## src/rtl/lsu_subword.sv

```systemverilog
// rtl/lsu_subword.sv - RV32I byte/halfword/word load-store unit in front of a word-only data memory.
// Define LSU_MISALIGN_TRAP_EN to report misaligned halfword/word accesses as errors.
module lsu_subword #(
    parameter int MEM_WORDS = 256
) (
    input  logic        clk,
    input  logic        rst,
    input  logic        req_valid,
    output logic        req_ready,
    input  logic        req_we,
    input  logic [2:0]  req_funct3,
    input  logic [31:0] req_addr,
    input  logic [31:0] req_wdata,
    output logic        resp_valid,
    output logic [31:0] resp_rdata,
    output logic        resp_err,
    output logic        mem_read,
    output logic        mem_write,
    output logic [31:0] mem_addr,
    output logic [31:0] mem_wdata,
    input  logic [31:0] mem_rdata
);

    typedef enum logic [2:0] {IDLE, LD, RMW_RD, WR, RESP} state_t;

    localparam logic [29:0] WORD_LIMIT = 30'(MEM_WORDS);

    state_t      state, state_nxt;
    logic        we_q, err_q;
    logic [2:0]  f3_q;
    logic [31:0] addr_q, wdata_q, merge_q, rdata_q;

    logic        accept, f3_ok, range_ok, align_ok, req_err;
    logic [7:0]  ld_byte;
    logic [15:0] ld_half;
    logic [31:0] ld_ext, wr_data;

    assign accept = req_valid && (state == IDLE);

    always_comb begin
        f3_ok = 1'b0;
        if (req_we) begin
            case (req_funct3)
                3'd0, 3'd1, 3'd2: f3_ok = 1'b1;
                default:          f3_ok = 1'b0;
            endcase
        end else begin
            case (req_funct3)
                3'd0, 3'd1, 3'd2, 3'd4, 3'd5: f3_ok = 1'b1;
                default:                      f3_ok = 1'b0;
            endcase
        end
        range_ok = (req_addr[31:2] < WORD_LIMIT);
`ifdef LSU_MISALIGN_TRAP_EN
        case (req_funct3[1:0])
            2'b01:   align_ok = (req_addr[0] == 1'b0);
            2'b10:   align_ok = (req_addr[1:0] == 2'b00);
            default: align_ok = 1'b1;
        endcase
`else
        align_ok = 1'b1;
`endif
        req_err = !(f3_ok && range_ok && align_ok);
    end

    // Lane extraction for loads and lane insertion for sub-word stores
    always_comb begin
        ld_byte = 8'(mem_rdata >> {addr_q[1:0], 3'b000});
        ld_half = addr_q[1] ? mem_rdata[31:16] : mem_rdata[15:0];
        case (f3_q)
            3'd0:    ld_ext = {{24{ld_byte[7]}}, ld_byte};
            3'd1:    ld_ext = {{16{ld_half[15]}}, ld_half};
            3'd4:    ld_ext = {24'h0, ld_byte};
            3'd5:    ld_ext = {16'h0, ld_half};
            default: ld_ext = mem_rdata;
        endcase
        wr_data = merge_q;
        case (f3_q[1:0])
            2'b00: begin
                case (addr_q[1:0])
                    2'd0: wr_data[7:0]   = wdata_q[7:0];
                    2'd1: wr_data[15:8]  = wdata_q[7:0];
                    2'd2: wr_data[23:16] = wdata_q[7:0];
                    2'd3: wr_data[31:24] = wdata_q[7:0];
                endcase
            end
            2'b01: begin
                if (addr_q[1]) wr_data[31:16] = wdata_q[15:0];
                else           wr_data[15:0]  = wdata_q[15:0];
            end
            default: wr_data = wdata_q;
        endcase
    end

    always_ff @(posedge clk) begin
        if (rst) state <= IDLE;
        else     state <= state_nxt;
    end

    always_comb begin
        state_nxt  = state;
        req_ready  = 1'b0;
        resp_valid = 1'b0;
        mem_read   = 1'b0;
        mem_write  = 1'b0;
        case (state)
            IDLE: begin
                req_ready = 1'b1;
                if (accept) begin
                    if (req_err)                     state_nxt = RESP;
                    else if (!req_we)                state_nxt = LD;
                    else if (req_funct3[1:0] == 2'b10) state_nxt = WR;
                    else                             state_nxt = RMW_RD;
                end
            end
            LD: begin
                mem_read  = !rst;
                state_nxt = RESP;
            end
            RMW_RD: begin
                mem_read  = !rst;
                state_nxt = WR;
            end
            WR: begin
                mem_write = !rst;
                state_nxt = RESP;
            end
            RESP: begin
                resp_valid = 1'b1;
                state_nxt  = IDLE;
            end
            default: state_nxt = IDLE;
        endcase
    end

    assign mem_addr   = (mem_read || mem_write) ? {addr_q[31:2], 2'b00} : 32'h0;
    assign mem_wdata  = mem_write ? wr_data : 32'h0;
    assign resp_rdata = resp_valid ? rdata_q : 32'h0;
    assign resp_err   = resp_valid && err_q;

    always_ff @(posedge clk) begin
        if (rst) begin
            we_q    <= 1'b0;
            err_q   <= 1'b0;
            f3_q    <= 3'd0;
            addr_q  <= 32'h0;
            wdata_q <= 32'h0;
            merge_q <= 32'h0;
            rdata_q <= 32'h0;
        end else begin
            if (accept) begin
                we_q    <= req_we;
                err_q   <= req_err;
                f3_q    <= req_funct3;
                addr_q  <= req_addr;
                wdata_q <= req_wdata;
                rdata_q <= 32'h0;
            end
            if (state == LD)     rdata_q <= ld_ext;
            if (state == RMW_RD) merge_q <= mem_rdata;
        end
    end

endmodule

```

## config.mk

```make
export PLATFORM = ihp-sg13g2
export DESIGN_NAME = lsu_subword
export DESIGN_NICKNAME = d
export VERILOG_FILES = /design/src/rtl/lsu_subword.sv
export SDC_FILE = /design/constraint.sdc
export NUM_CORES = 1
export LEC_CHECK = 0
export BUFFER_PORTS_ARGS = -buffer_cell sg13g2_buf_4
export CORE_ASPECT_RATIO = 0.8
export CORE_MARGIN = 22
export CORE_UTILIZATION = 55
export DETAILED_ROUTE_END_ITERATION = 16
export PLACE_DENSITY = 0.91
export SYNTH_ARGS = -nofsm -noshare
export SYNTH_HDL_FRONTEND = slang
export SYNTH_SLANG_ARGS = --single-unit
export TNS_END_PERCENT = 20
```

## constraint.sdc

```tcl
create_clock -name clk -period 2.2 [get_ports clk]
set_input_delay 0.66 -clock clk [delete_from_list [all_inputs] [get_ports clk]]
set_output_delay 0.66 -clock clk [all_outputs]
set_load 0.01 [all_outputs]
```

==> reports/results.ini, run 1 <==
[synthesis]
ys_warn_count = 1
synth_cell_types = 36
syn_inst = 912
ys_seq_elements = 135
ys.flop_type = dfrbpq_1
netlist_area_um2 = 13860
ys_seq_area_share_pct = 47.71
syn_area_per_cell_um2 = 15.20

[cts]
clkSlewWorstSetupHoldPaths_ps = 20
cts_sinks = 135
cts.root.buffer_cell = buf_8
cts_buffer_depth = 3
numCtsBuffers = 49
clock_latency_ps = 370
htreeDepth = 5
cts_hold_buf = 0
cts_tree = built

[floorplan]
core_area_um2 = 24770
ios = 204
die_y_um = 186.0
num_rows = 37
tapCellCount = 0
start_util_pct = 55.96
die-area_um2 = 41200
die_x_um = 221.5

[detailed_routing]
finalWirelength_um = 37890
drtIter0Drc = 656
dr.pass1.iters = 5
wl_per_cell_um = 28.34
vias_per_cell = 5.920
ant_nets = 0
via_count = 7915
drc = 0

[placement]
portBuffers = 201
placed_area_um2 = 17660
hpwl_um = 30670
globalplace.congestion = 0.5710

[sta]
final.setup.tns_ps = 0
period_needed_ps = 2142
post-route-period-util_pct = 97.38
setup_viol = 0
tightestPinTransition_ps = 460.5
drv_fanout = 1
max_freq_mhz = 466.8
slew_viol_final = 0
hold_viol = 0
rsz0062_at_grt = no
max-slew-margin-rel_pct = 81.63
fin_skew_ps = 10.12

[power]
combinationalPowerShare_pct = 6.6
power.density_nw_per_um2 = 362.3
clockPowerShare_pct = 44.0
intPower_uw = 5757
ir_worst_vdd_mv = 4.488
leakage_uw = 0.5075
p_sw_share_pct = 17.45
switchingPower_uw = 1217
seqPwrFrac_pct = 49.5

[worst_setup_path]
worstSetupEndpointType = primary output
critical_path_class = input port to primary output
worst_ep_required_time_ps = 1540
max_stage_delay_ps = 150
cp.arrival_ps = 1480
reg2reg_from = addr_q[1]
path_cells = buf_4, nor2_2, nand3_1, buf_4, buf_1, a221oi_1, buf_4
r2r_end = rdata_q[22]
cp-start-kind = input port
cpMostUsedCell = buf_4
cpMaxStageDelayCell = buf_1
r2r_slack_ps = 640
path_max_fanout = 8
reg2reg_depth = 6

[run_status]
run_status = finished with violations
violations = max-fanout violations

[hold_path]
holdPathEnd = rdata_q[1]
hp-start = rdata_q[1]
hold_depth = 2
min-delay-path-class = flip-flop to flip-flop

[run]
cap_violations = 0

[grt]
metal3_usage_pct = 19.86
grt_pass1_vias = 8003
grt.overflow.total = 0
grt_max_degree = 17
grt_busiest_layer = Metal2
antenna_found_initial = 0
grtUsageTotal_pct = 12.07
grt.metal4_usage_pct = 0.6577
grt_pass1_wl_um = 56200
use_metal2_pct = 28.86

[cells_and_area]
stdcell_area_um2 = 19250
fillers = 994
ff_latch_area_um2 = 6619
final_common_cell = nand2_1
final_nets = 1435
multiInputGateArea_um2 = 6164
final_cell_mix = nand2_1 (268), buf_4 (203), tiehi (135), a21oi_1 (134), dfrbpq_1 (132)
drive_gt1_share_pct = 21.17
antenna_cells = 0
syn_to_final_growth_pct = 38.90

==> flip-flops by register name, indices dropped and copies added, names as in the netlist <==
| register | flops |
|---|---|
| wdata_q | 32 |
| rdata_q | 32 |
| f3_q | 3 |
| addr_q | 32 |
| state | 3 |
| merge_q | 32 |
| err_q | 1 |
==> metal layers <==
layer	vias to the layer above	routed length [µm]
Metal3	347	17370
Metal1	3961	-
Metal5	-	45
Metal2	3599	18390
Metal4	8	2076
==> cells in the mapped netlist, types with 4 or more instances <==
cell type | number | area [µm²]
nand3_1 | 11 | 99.79
buf_1 | 24 | 174.2
inv_1 | 13 | 70.76
and2_1 | 72 | 653.2
buf_2 | 38 | 344.7
buf_4 | 17 | 246.8
a21oi_1 | 134 | 1216
and4_1 | 4 | 58.06
a221oi_1 | 49 | 711.2
a21o_1 | 19 | 241.3
nand2_1 | 269 | 1952
nand2b_1 | 10 | 90.72
dfrbpq_1 | 135 | 6613
buf_8 | 6 | 141.5
a22oi_1 | 33 | 358.0
nor2b_1 | 8 | 72.58
o21ai_1 | 32 | 290.3
nor4_1 | 4 | 43.55
==> critical path: cells and delay by family <==
family | cells | cell delay (ps)
simple gates | 2 | 180
buf+inv | 4 | 490
compound gates | 1 | 150
==> power groups by stage <==
stage                     logic, µW  registers [µW]  clock network, µW
after floorplan                 278            3450                  0
after global placement          421            3470                  0
after detailed placement        433            3470                  0
after CTS                       440            3450               3060
after global routing            497            3450               3190
final                           459            3450               3070
==> layout make-up <==
cell class / count / area share, %
Tie cell: 137 / 5.164
Sequential cell: 135 / 34.38
Inverter: 15 / 0.4429
Clock buffer: 49 / 7.812
Multi-Input combinational cell: 673 / 32.01
Clock inverter: 7 / 0.1979
Timing Repair Buffer: 321 / 20.00
==> timing repair <==
item                       CTS  global route
pin swaps                    0             1
setup endpoints to repair   16            24
setup buffers                1             1
resized for setup            4             8
==> through the flow <==
stage          setup WS [ps]  power, µW  hold WS (ps)  util (%)  instances
2_1_floorplan          305.4       3732         261.5         -       1047
3_3_place_gp           115.4       3891         273.9     71.30       1279
3_5_place_dp           77.63       3906         280.5     71.30       1279
4_1_cts                8.640       6946         292.5     77.61       1336
5_1_grt                26.77       7138         305.5     77.73       1337
6_report               57.72       6975         284.0     77.73       1337
==> logic make-up after synthesis <==
| family | Yosys count | synth area share (%) |
|---|---|---|
| muxes | 3 | 0.3927 |
| and+or+nand+nor | 400 | 23.34 |
| buffers and inverters | 102 | 7.815 |
| DFF | 135 | 47.71 |
| other | 2 | 0.1047 |
| AOI/OAI and AO/OA | 270 | 20.63 |
==> worst max-delay path by stage <==
stage | start | endpoint | depth (start not counted)
6_report | rst | mem_wdata[29] | 7
2_1_floorplan | rst | mem_wdata[10] | 6
5_1_grt | f3_q[0] | mem_wdata[28] | 6
4_1_cts | f3_q[0] | mem_wdata[31] | 6
3_3_place_gp | rst | mem_wdata[27] | 7
3_5_place_dp | rst | mem_wdata[29] | 7
Power figures use the tool's default switching activity.
==> run 2: changes to the inputs <==
Settings changed: ABC_AREA from default to 1.
==> reports/results.ini, run 2 <==
[detailed_routing]
wl_per_cell_um = 29.85  ; +5.3%
drtIter0Drc = 658  ; +0.30%
ant_nets = 0  ; unchanged
dr.pass1.iters = 5  ; unchanged
via_count = 8493  ; +7.3%
drc = 0  ; unchanged
finalWirelength_um = 40810  ; +7.7%
vias_per_cell = 6.213  ; +4.9%

[placement]
hpwl_um = 29220  ; -4.7%
portBuffers = 201  ; unchanged
globalplace.congestion = 0.5788  ; +1.4%

[cts]
clock_latency_ps = 370  ; about the same
cts_buffer_depth = 3  ; unchanged
clkSlewWorstSetupHoldPaths_ps = 30  ; about the same
numCtsBuffers = 49  ; unchanged
cts_hold_buf = 0  ; unchanged
cts_tree = built
cts_sinks = 135  ; unchanged
htreeDepth = 5  ; unchanged
cts.root.buffer_cell = buf_8

[grt]
grt.overflow.total = 0  ; unchanged
grt_max_degree = 17  ; unchanged
antenna_found_initial = 0  ; unchanged
grt_pass1_vias = 8062  ; +0.74%
grt_pass1_wl_um = 59190  ; +5.3%
grtUsageTotal_pct = 12.96  ; +0.89 points

[synthesis]
yosys-top-cells-count = a21oi_1 (160), o21ai_1 (137), dfrbpq_1 (135)
syn_area_per_cell_um2 = 14.53  ; -4.4%
syn_inst = 932  ; +2.2%
ys_seq_area_share_pct = 48.84  ; +1.1 points
ys_seq_elements = 135  ; unchanged
synth_area_leaders = dfrbpq_1 (49%), a21oi_1 (11%), o21ai_1 (9.2%)
synth_top_area_share_pct = 48.84  ; +1.1 points
ys_warn_count = 1  ; unchanged
netlist_area_um2 = 13540  ; -2.3%
synth_most_common_cell = a21oi_1
synth_top_cell_by_area = dfrbpq_1
ys.flop_type = dfrbpq_1
synth_cell_types = 27  ; -25%

[power]
power.density_nw_per_um2 = 376.6  ; +4.0%
ir_worst_vdd_mv = 15.35  ; +240%
intPower_uw = 5832  ; +1.3%
clockPowerShare_pct = 43.2  ; -0.8 points
combinationalPowerShare_pct = 8.4  ; +1.8 points
seqPwrFrac_pct = 48.4  ; -1.1 points
switchingPower_uw = 1403  ; +15%
p_sw_share_pct = 19.40  ; +1.9 points
leakage_uw = 0.4768  ; -6.1%
p_total_uw = 7235  ; +3.7%

[floorplan]
die_x_um = 219.4  ; -0.93%
start_util_pct = 56.80  ; +0.85 points
num_rows = 36  ; -2.7%
tapCellCount = 0  ; unchanged
ios = 204  ; unchanged
die_y_um = 184.4  ; -0.88%
core_area_um2 = 23840  ; -3.8%
die-area_um2 = 40450  ; -1.8%

[worst_setup_path]
cpMaxStageDelayCell = dfrbpq_1
worstSetupEndpointType = primary output
crit_family = compound AO/OA/AOI/OAI gates
critPathBufInv = 2  ; -2
path_max_fanout = 8  ; unchanged
max_stage_delay_ps = 260  ; +110 ps
worst_ep_required_time_ps = 1540  ; about the same
cp.arrival_ps = 1490  ; about the same
cp-start-kind = flip-flop
critical_path_class = flip-flop to primary output
r2r_slack_ps = 560  ; -80 ps
path_cells = nand2_1, buf_1, a21oi_1, o21ai_1, a21oi_1, buf_4
cpMostUsedCell = a21oi_1

[run_status]
run_status = finished with violations
violations = max-fanout violations

[sta]
hold_viol = 0  ; unchanged
drv_fanout = 1  ; unchanged
period_needed_ps = 2146  ; +4.071 ps
max_freq_mhz = 465.9  ; -0.19%
rsz0062_at_grt = yes
post-route-period-util_pct = 97.56  ; +0.19 points
tightestPinTransition_ps = 300.8  ; -159.8 ps
setup_viol = 0  ; unchanged
slew_viol_final = 0  ; unchanged
fin_skew_ps = 7.162  ; -2.960 ps
max-slew-margin-rel_pct = 88.00  ; +6.4 points

[cells_and_area]
fin_util_pct = 80.59  ; +2.9 points
final_common_cell = buf_4
final_cell_mix = buf_4 (204), a21oi_1 (158), o21ai_1 (137), tiehi (135), dfrbpq_1 (133)
drive_gt1_share_pct = 25.46  ; +4.3 points
antenna_cells = 0  ; unchanged
final_nets = 1465  ; +2.1%
syn_to_final_growth_pct = 41.87

[hold_path]
min-delay-path-class = flip-flop to flip-flop

[run]
cap_violations = 0  ; unchanged

==> run 2: cell count changes after synthesis, moves of 19 or more <==
cell | previous run | this run
a21oi_1 | 134 | 160
o21ai_1 | 32 | 137
inv_1 | 13 | 111
a21o_1 | 19 | 0
a221oi_1 | 49 | 8
nor2_1 | 2 | 67
nand2_1 | 269 | 81
buf_1 | 24 | 43
buf_2 | 38 | 14
and2_1 | 72 | 1
nand2_2 | 3 | 33
nor2b_1 | 8 | 34
==> run 2: area by class of cell <==
class | instances | area (µm²)
Clock buffer | 49 | 1504
Clock inverter | 7 | 38.10
Fill cell | 835 | 4629
Inverter | 115 | 638.7
Multi-Input combinational cell | 607 | 5597
Sequential cell | 135 | 6617
Tie cell | 137 | 994.3
Timing Repair Buffer | 317 | 3823
==> run 2: cell families (layout without fill, tap and decap cells) <==
kind of cell           count (synthesis)  after routing  share of synthesized area [%]
and+or+nand+nor                      246            246                          15.05
AOI/OAI and AO/OA                    361            361                          25.78
other                                  2            137                         0.1072
buffers and inverters                188            488                          10.22
DFF                                  135            135                          48.84
==> run 2: worst min-delay path, stage by stage, from the launching register on <==
cell      delay [ps]
dfrbpq_1         170
inv_1             40
a21oi_1           50
==> run 2: power by group through the flow <==
stage          Clock, µW  Combinational [µW]  Sequential (µW)
3_3_place_gp           0                 525             3520
4_1_cts             3090                 563             3500
6_report            3120                 610             3500
5_1_grt             3230                 666             3510
2_1_floorplan          0                 350             3500
3_5_place_dp           0                 541             3520
==> run 2: metal layers <==
metal	wire [µm]	track usage, %	share of wire (%)	vias up
Metal4	3935	1.041	9.6	24
Metal1	-	-	-	3947
Metal2	19920	33.42	49	3912
Metal3	16830	19.20	41	610
Metal5	121	0	0.30	-
==> run 2: repair_timing <==
item                                    CTS  global route
pin swaps                                 2             3
endpoints found under the hold margin     0             0
gates resized for setup                  11            23
endpoints found under the setup margin   52            45
setup buffers                             2             9
==> run 2: metrics by stage <==
stage	setup TNS (ps)	setup slack, ps	cell area [µm²]	cells	hold slack, ps
2_1_floorplan	0	195.7	14520	1067	266.1
3_3_place_gp	0	65.79	17480	1300	277.5
3_5_place_dp	-8.124	-8.124	17480	1300	282.7
4_1_cts	0	0.6043	19070	1358	289.8
5_1_grt	-209.9	-21.21	19210	1367	307.1
6_report	0	53.65	19210	1367	292.7
==> run 2: worst paths after layout <==
check | endpoint | cells after the start | from
worst max-delay path | mem_wdata[30] | 6 | addr_q[1]
worst min-delay path | merge_q[23] | 2 | merge_q[23]
worst max register to register | wdata_q[16] | 8 | state[2]
worst min register to register | merge_q[23] | 2 | merge_q[23]
==> run 3: changes to the inputs <==
Settings changed: CORE_ASPECT_RATIO 0.8 to default.
==> reports/results.ini, run 3 (synthesis results as in run 2) <==
[sta]
setup_viol = 0  ; unchanged
hold_viol = 0  ; unchanged
period_needed_ps = 2141  ; -5.344 ps
tightestPinTransition_ps = 359.1  ; +58.37 ps
drv_fanout = 1  ; unchanged
max_freq_mhz = 467.1  ; +0.25%
fin_hold_ws_ps = 289.6  ; -3.016 ps
max-slew-margin-rel_pct = 85.68  ; -2.3 points
rsz0062_at_grt = yes
post-route-period-util_pct = 97.32  ; -0.24 points
final.setup.tns_ps = 0  ; unchanged
fin_skew_ps = 4.966  ; -2.196 ps
slew_viol_final = 0  ; unchanged

[run]
cap_violations = 0  ; unchanged

[floorplan]
die-area_um2 = 40370  ; -0.22%
num_rows = 41  ; +14%
tapCellCount = 0  ; unchanged
die_x_um = 200.9  ; -8.4%
die_y_um = 200.9  ; +9.0%
ios = 204  ; unchanged
start_util_pct = 55.84  ; -0.96 points
core_area_um2 = 24250  ; +1.7%

[worst_setup_path]
cp-start-kind = input port
r2r_end = addr_q[29]
critical_path_class = input port to primary output
worstSetupEndpointType = primary output
r2r_slack_ps = 520  ; -40 ps
crit_start = rst
worst_ep_required_time_ps = 1540  ; about the same
reg2reg_from = state[2]
reg2reg_depth = 8  ; unchanged
path_max_fanout = 8  ; unchanged
critPathCapture = mem_addr[29]
cp.arrival_ps = 1480  ; about the same

[cts]
numCtsBuffers = 49  ; unchanged
cts_sinks = 135  ; unchanged
clkSlewWorstSetupHoldPaths_ps = 20  ; about the same
cts_tree = built
cts_buffer_depth = 3  ; unchanged
clock_latency_ps = 370  ; about the same
cts.root.buffer_cell = buf_8
htreeDepth = 5  ; unchanged
cts_hold_buf = 0  ; unchanged

[grt]
grt.overflow.total = 0  ; unchanged
grt_pass1_vias = 7731  ; -4.1%
antenna_found_initial = 0  ; unchanged
grt_pass1_wl_um = 54630  ; -7.7%
grtUsageTotal_pct = 12.10  ; -0.85 points
grt_max_degree = 17  ; unchanged

[detailed_routing]
dr.pass1.iters = 4  ; -1
via_count = 7936  ; -6.6%
drtIter0Drc = 562  ; -15%
vias_per_cell = 5.814  ; -6.4%
drc = 0  ; unchanged
finalWirelength_um = 36940  ; -9.5%
ant_nets = 0  ; unchanged
wl_per_cell_um = 27.06  ; -9.4%

[power]
ir_worst_vdd_mv = 14.44  ; -5.9%
p_total_uw = 7147  ; -1.2%
intPower_uw = 5827  ; about the same
power.density_nw_per_um2 = 372.8  ; -1.0%
leakage_uw = 0.4863  ; +2.0%
clockPowerShare_pct = 42.9  ; -0.3 points
seqPwrFrac_pct = 49.0  ; +0.6 points
switchingPower_uw = 1320  ; -6.0%
combinationalPowerShare_pct = 8.1  ; -0.3 points
p_sw_share_pct = 18.47  ; -0.93 points

[run_status]
violations = max-fanout violations
run_status = finished with violations

[placement]
portBuffers = 201  ; unchanged
hpwl_um = 29010  ; -0.74%
globalplace.congestion = 0.6144  ; +6.2%

[cells_and_area]
drive_gt1_share_pct = 24.84  ; -0.62 points
antenna_cells = 0  ; unchanged
final_cell_mix = buf_4 (203), a21oi_1 (156), o21ai_1 (137), tiehi (135), dfrbpq_1 (132)
final_nets = 1463  ; -0.14%
final_common_cell = buf_4
syn_to_final_growth_pct = 41.55

[hold_path]
min-delay-path-class = flip-flop to flip-flop
hold_depth = 2  ; unchanged

## run 3: cell count changes in the layout (fill, tap and decap cells not counted), moves of 2 or more
| cell | change |
|---|---|
| nor2_2 | -5 |
| nand2_2 | -4 |
| nor2_1 | +5 |
| a21oi_1 | -2 |
| nand2_1 | +4 |
| a21oi_2 | +2 |
## run 3: layout make-up
type | count | area (µm²)
sequential | 135 | 6619
multi-input combinational | 607 | 5577
fill | 956 | 5082
timing repair buffer | 315 | 3799
clock buffer | 49 | 1504
tie | 137 | 994.3
inverter | 115 | 636.9
clock inverter | 7 | 38.10
## run 3: layer usage
layer,share of wire [%],global-route usage (%),wire length (µm),up-vias
Metal4,5.8,0.1457,2148,9
Metal3,41,17.82,15240,407
Metal2,53,31.99,19430,3586
Metal1,-,-,-,3934
Metal5,0.33,0.1052,121,-
## run 3: power by group through the flow
stage | registers (µW) | logic, µW | clock network, µW
after global routing | 3500 | 633 | 3200
final | 3500 | 579 | 3070
after CTS | 3500 | 553 | 3070
after floorplan | 3500 | 350 | 0
after global placement | 3520 | 525 | 0
after detailed placement | 3520 | 541 | 0
## run 3: worst min path at each step
stage | start | end
detailed placement | addr_q[31] | addr_q[31]
global placement | merge_q[23] | merge_q[23]
finish | merge_q[17] | merge_q[17]
floorplan | merge_q[16] | merge_q[16]
global route | merge_q[20] | merge_q[20]
CTS | merge_q[17] | merge_q[17]
## run 3: repair_timing
action | CTS | global route
endpoints found under the setup margin | 68 | 61
gates cloned | 0 | 0
setup buffers | 0 | 7
gates resized for setup | 9 | 20
pin swaps | 1 | 3
## run 3: critical path, cell delays in order
cell and delay [ps]:
buf_4 80, inv_1 40, nand3_1 60, buf_2 90, inv_2 30, nor2_2 180
buf_1 120, buf_1 90, nor2_1 50, buf_4 80
## run 3: metrics by stage
step / setup slack (ps) / std cells / area, µm² / util, %
4_1_cts: -0.4071 / 1358 / 19060 / 78.58
2_1_floorplan: 195.7 / 1067 / 14520 / -
5_1_grt: -21.09 / 1365 / 19170 / 79.04
6_report: 58.99 / 1365 / 19170 / 79.04
3_3_place_gp: -50.03 / 1302 / 17480 / 72.08
3_5_place_dp: -68.22 / 1302 / 17480 / 72.08
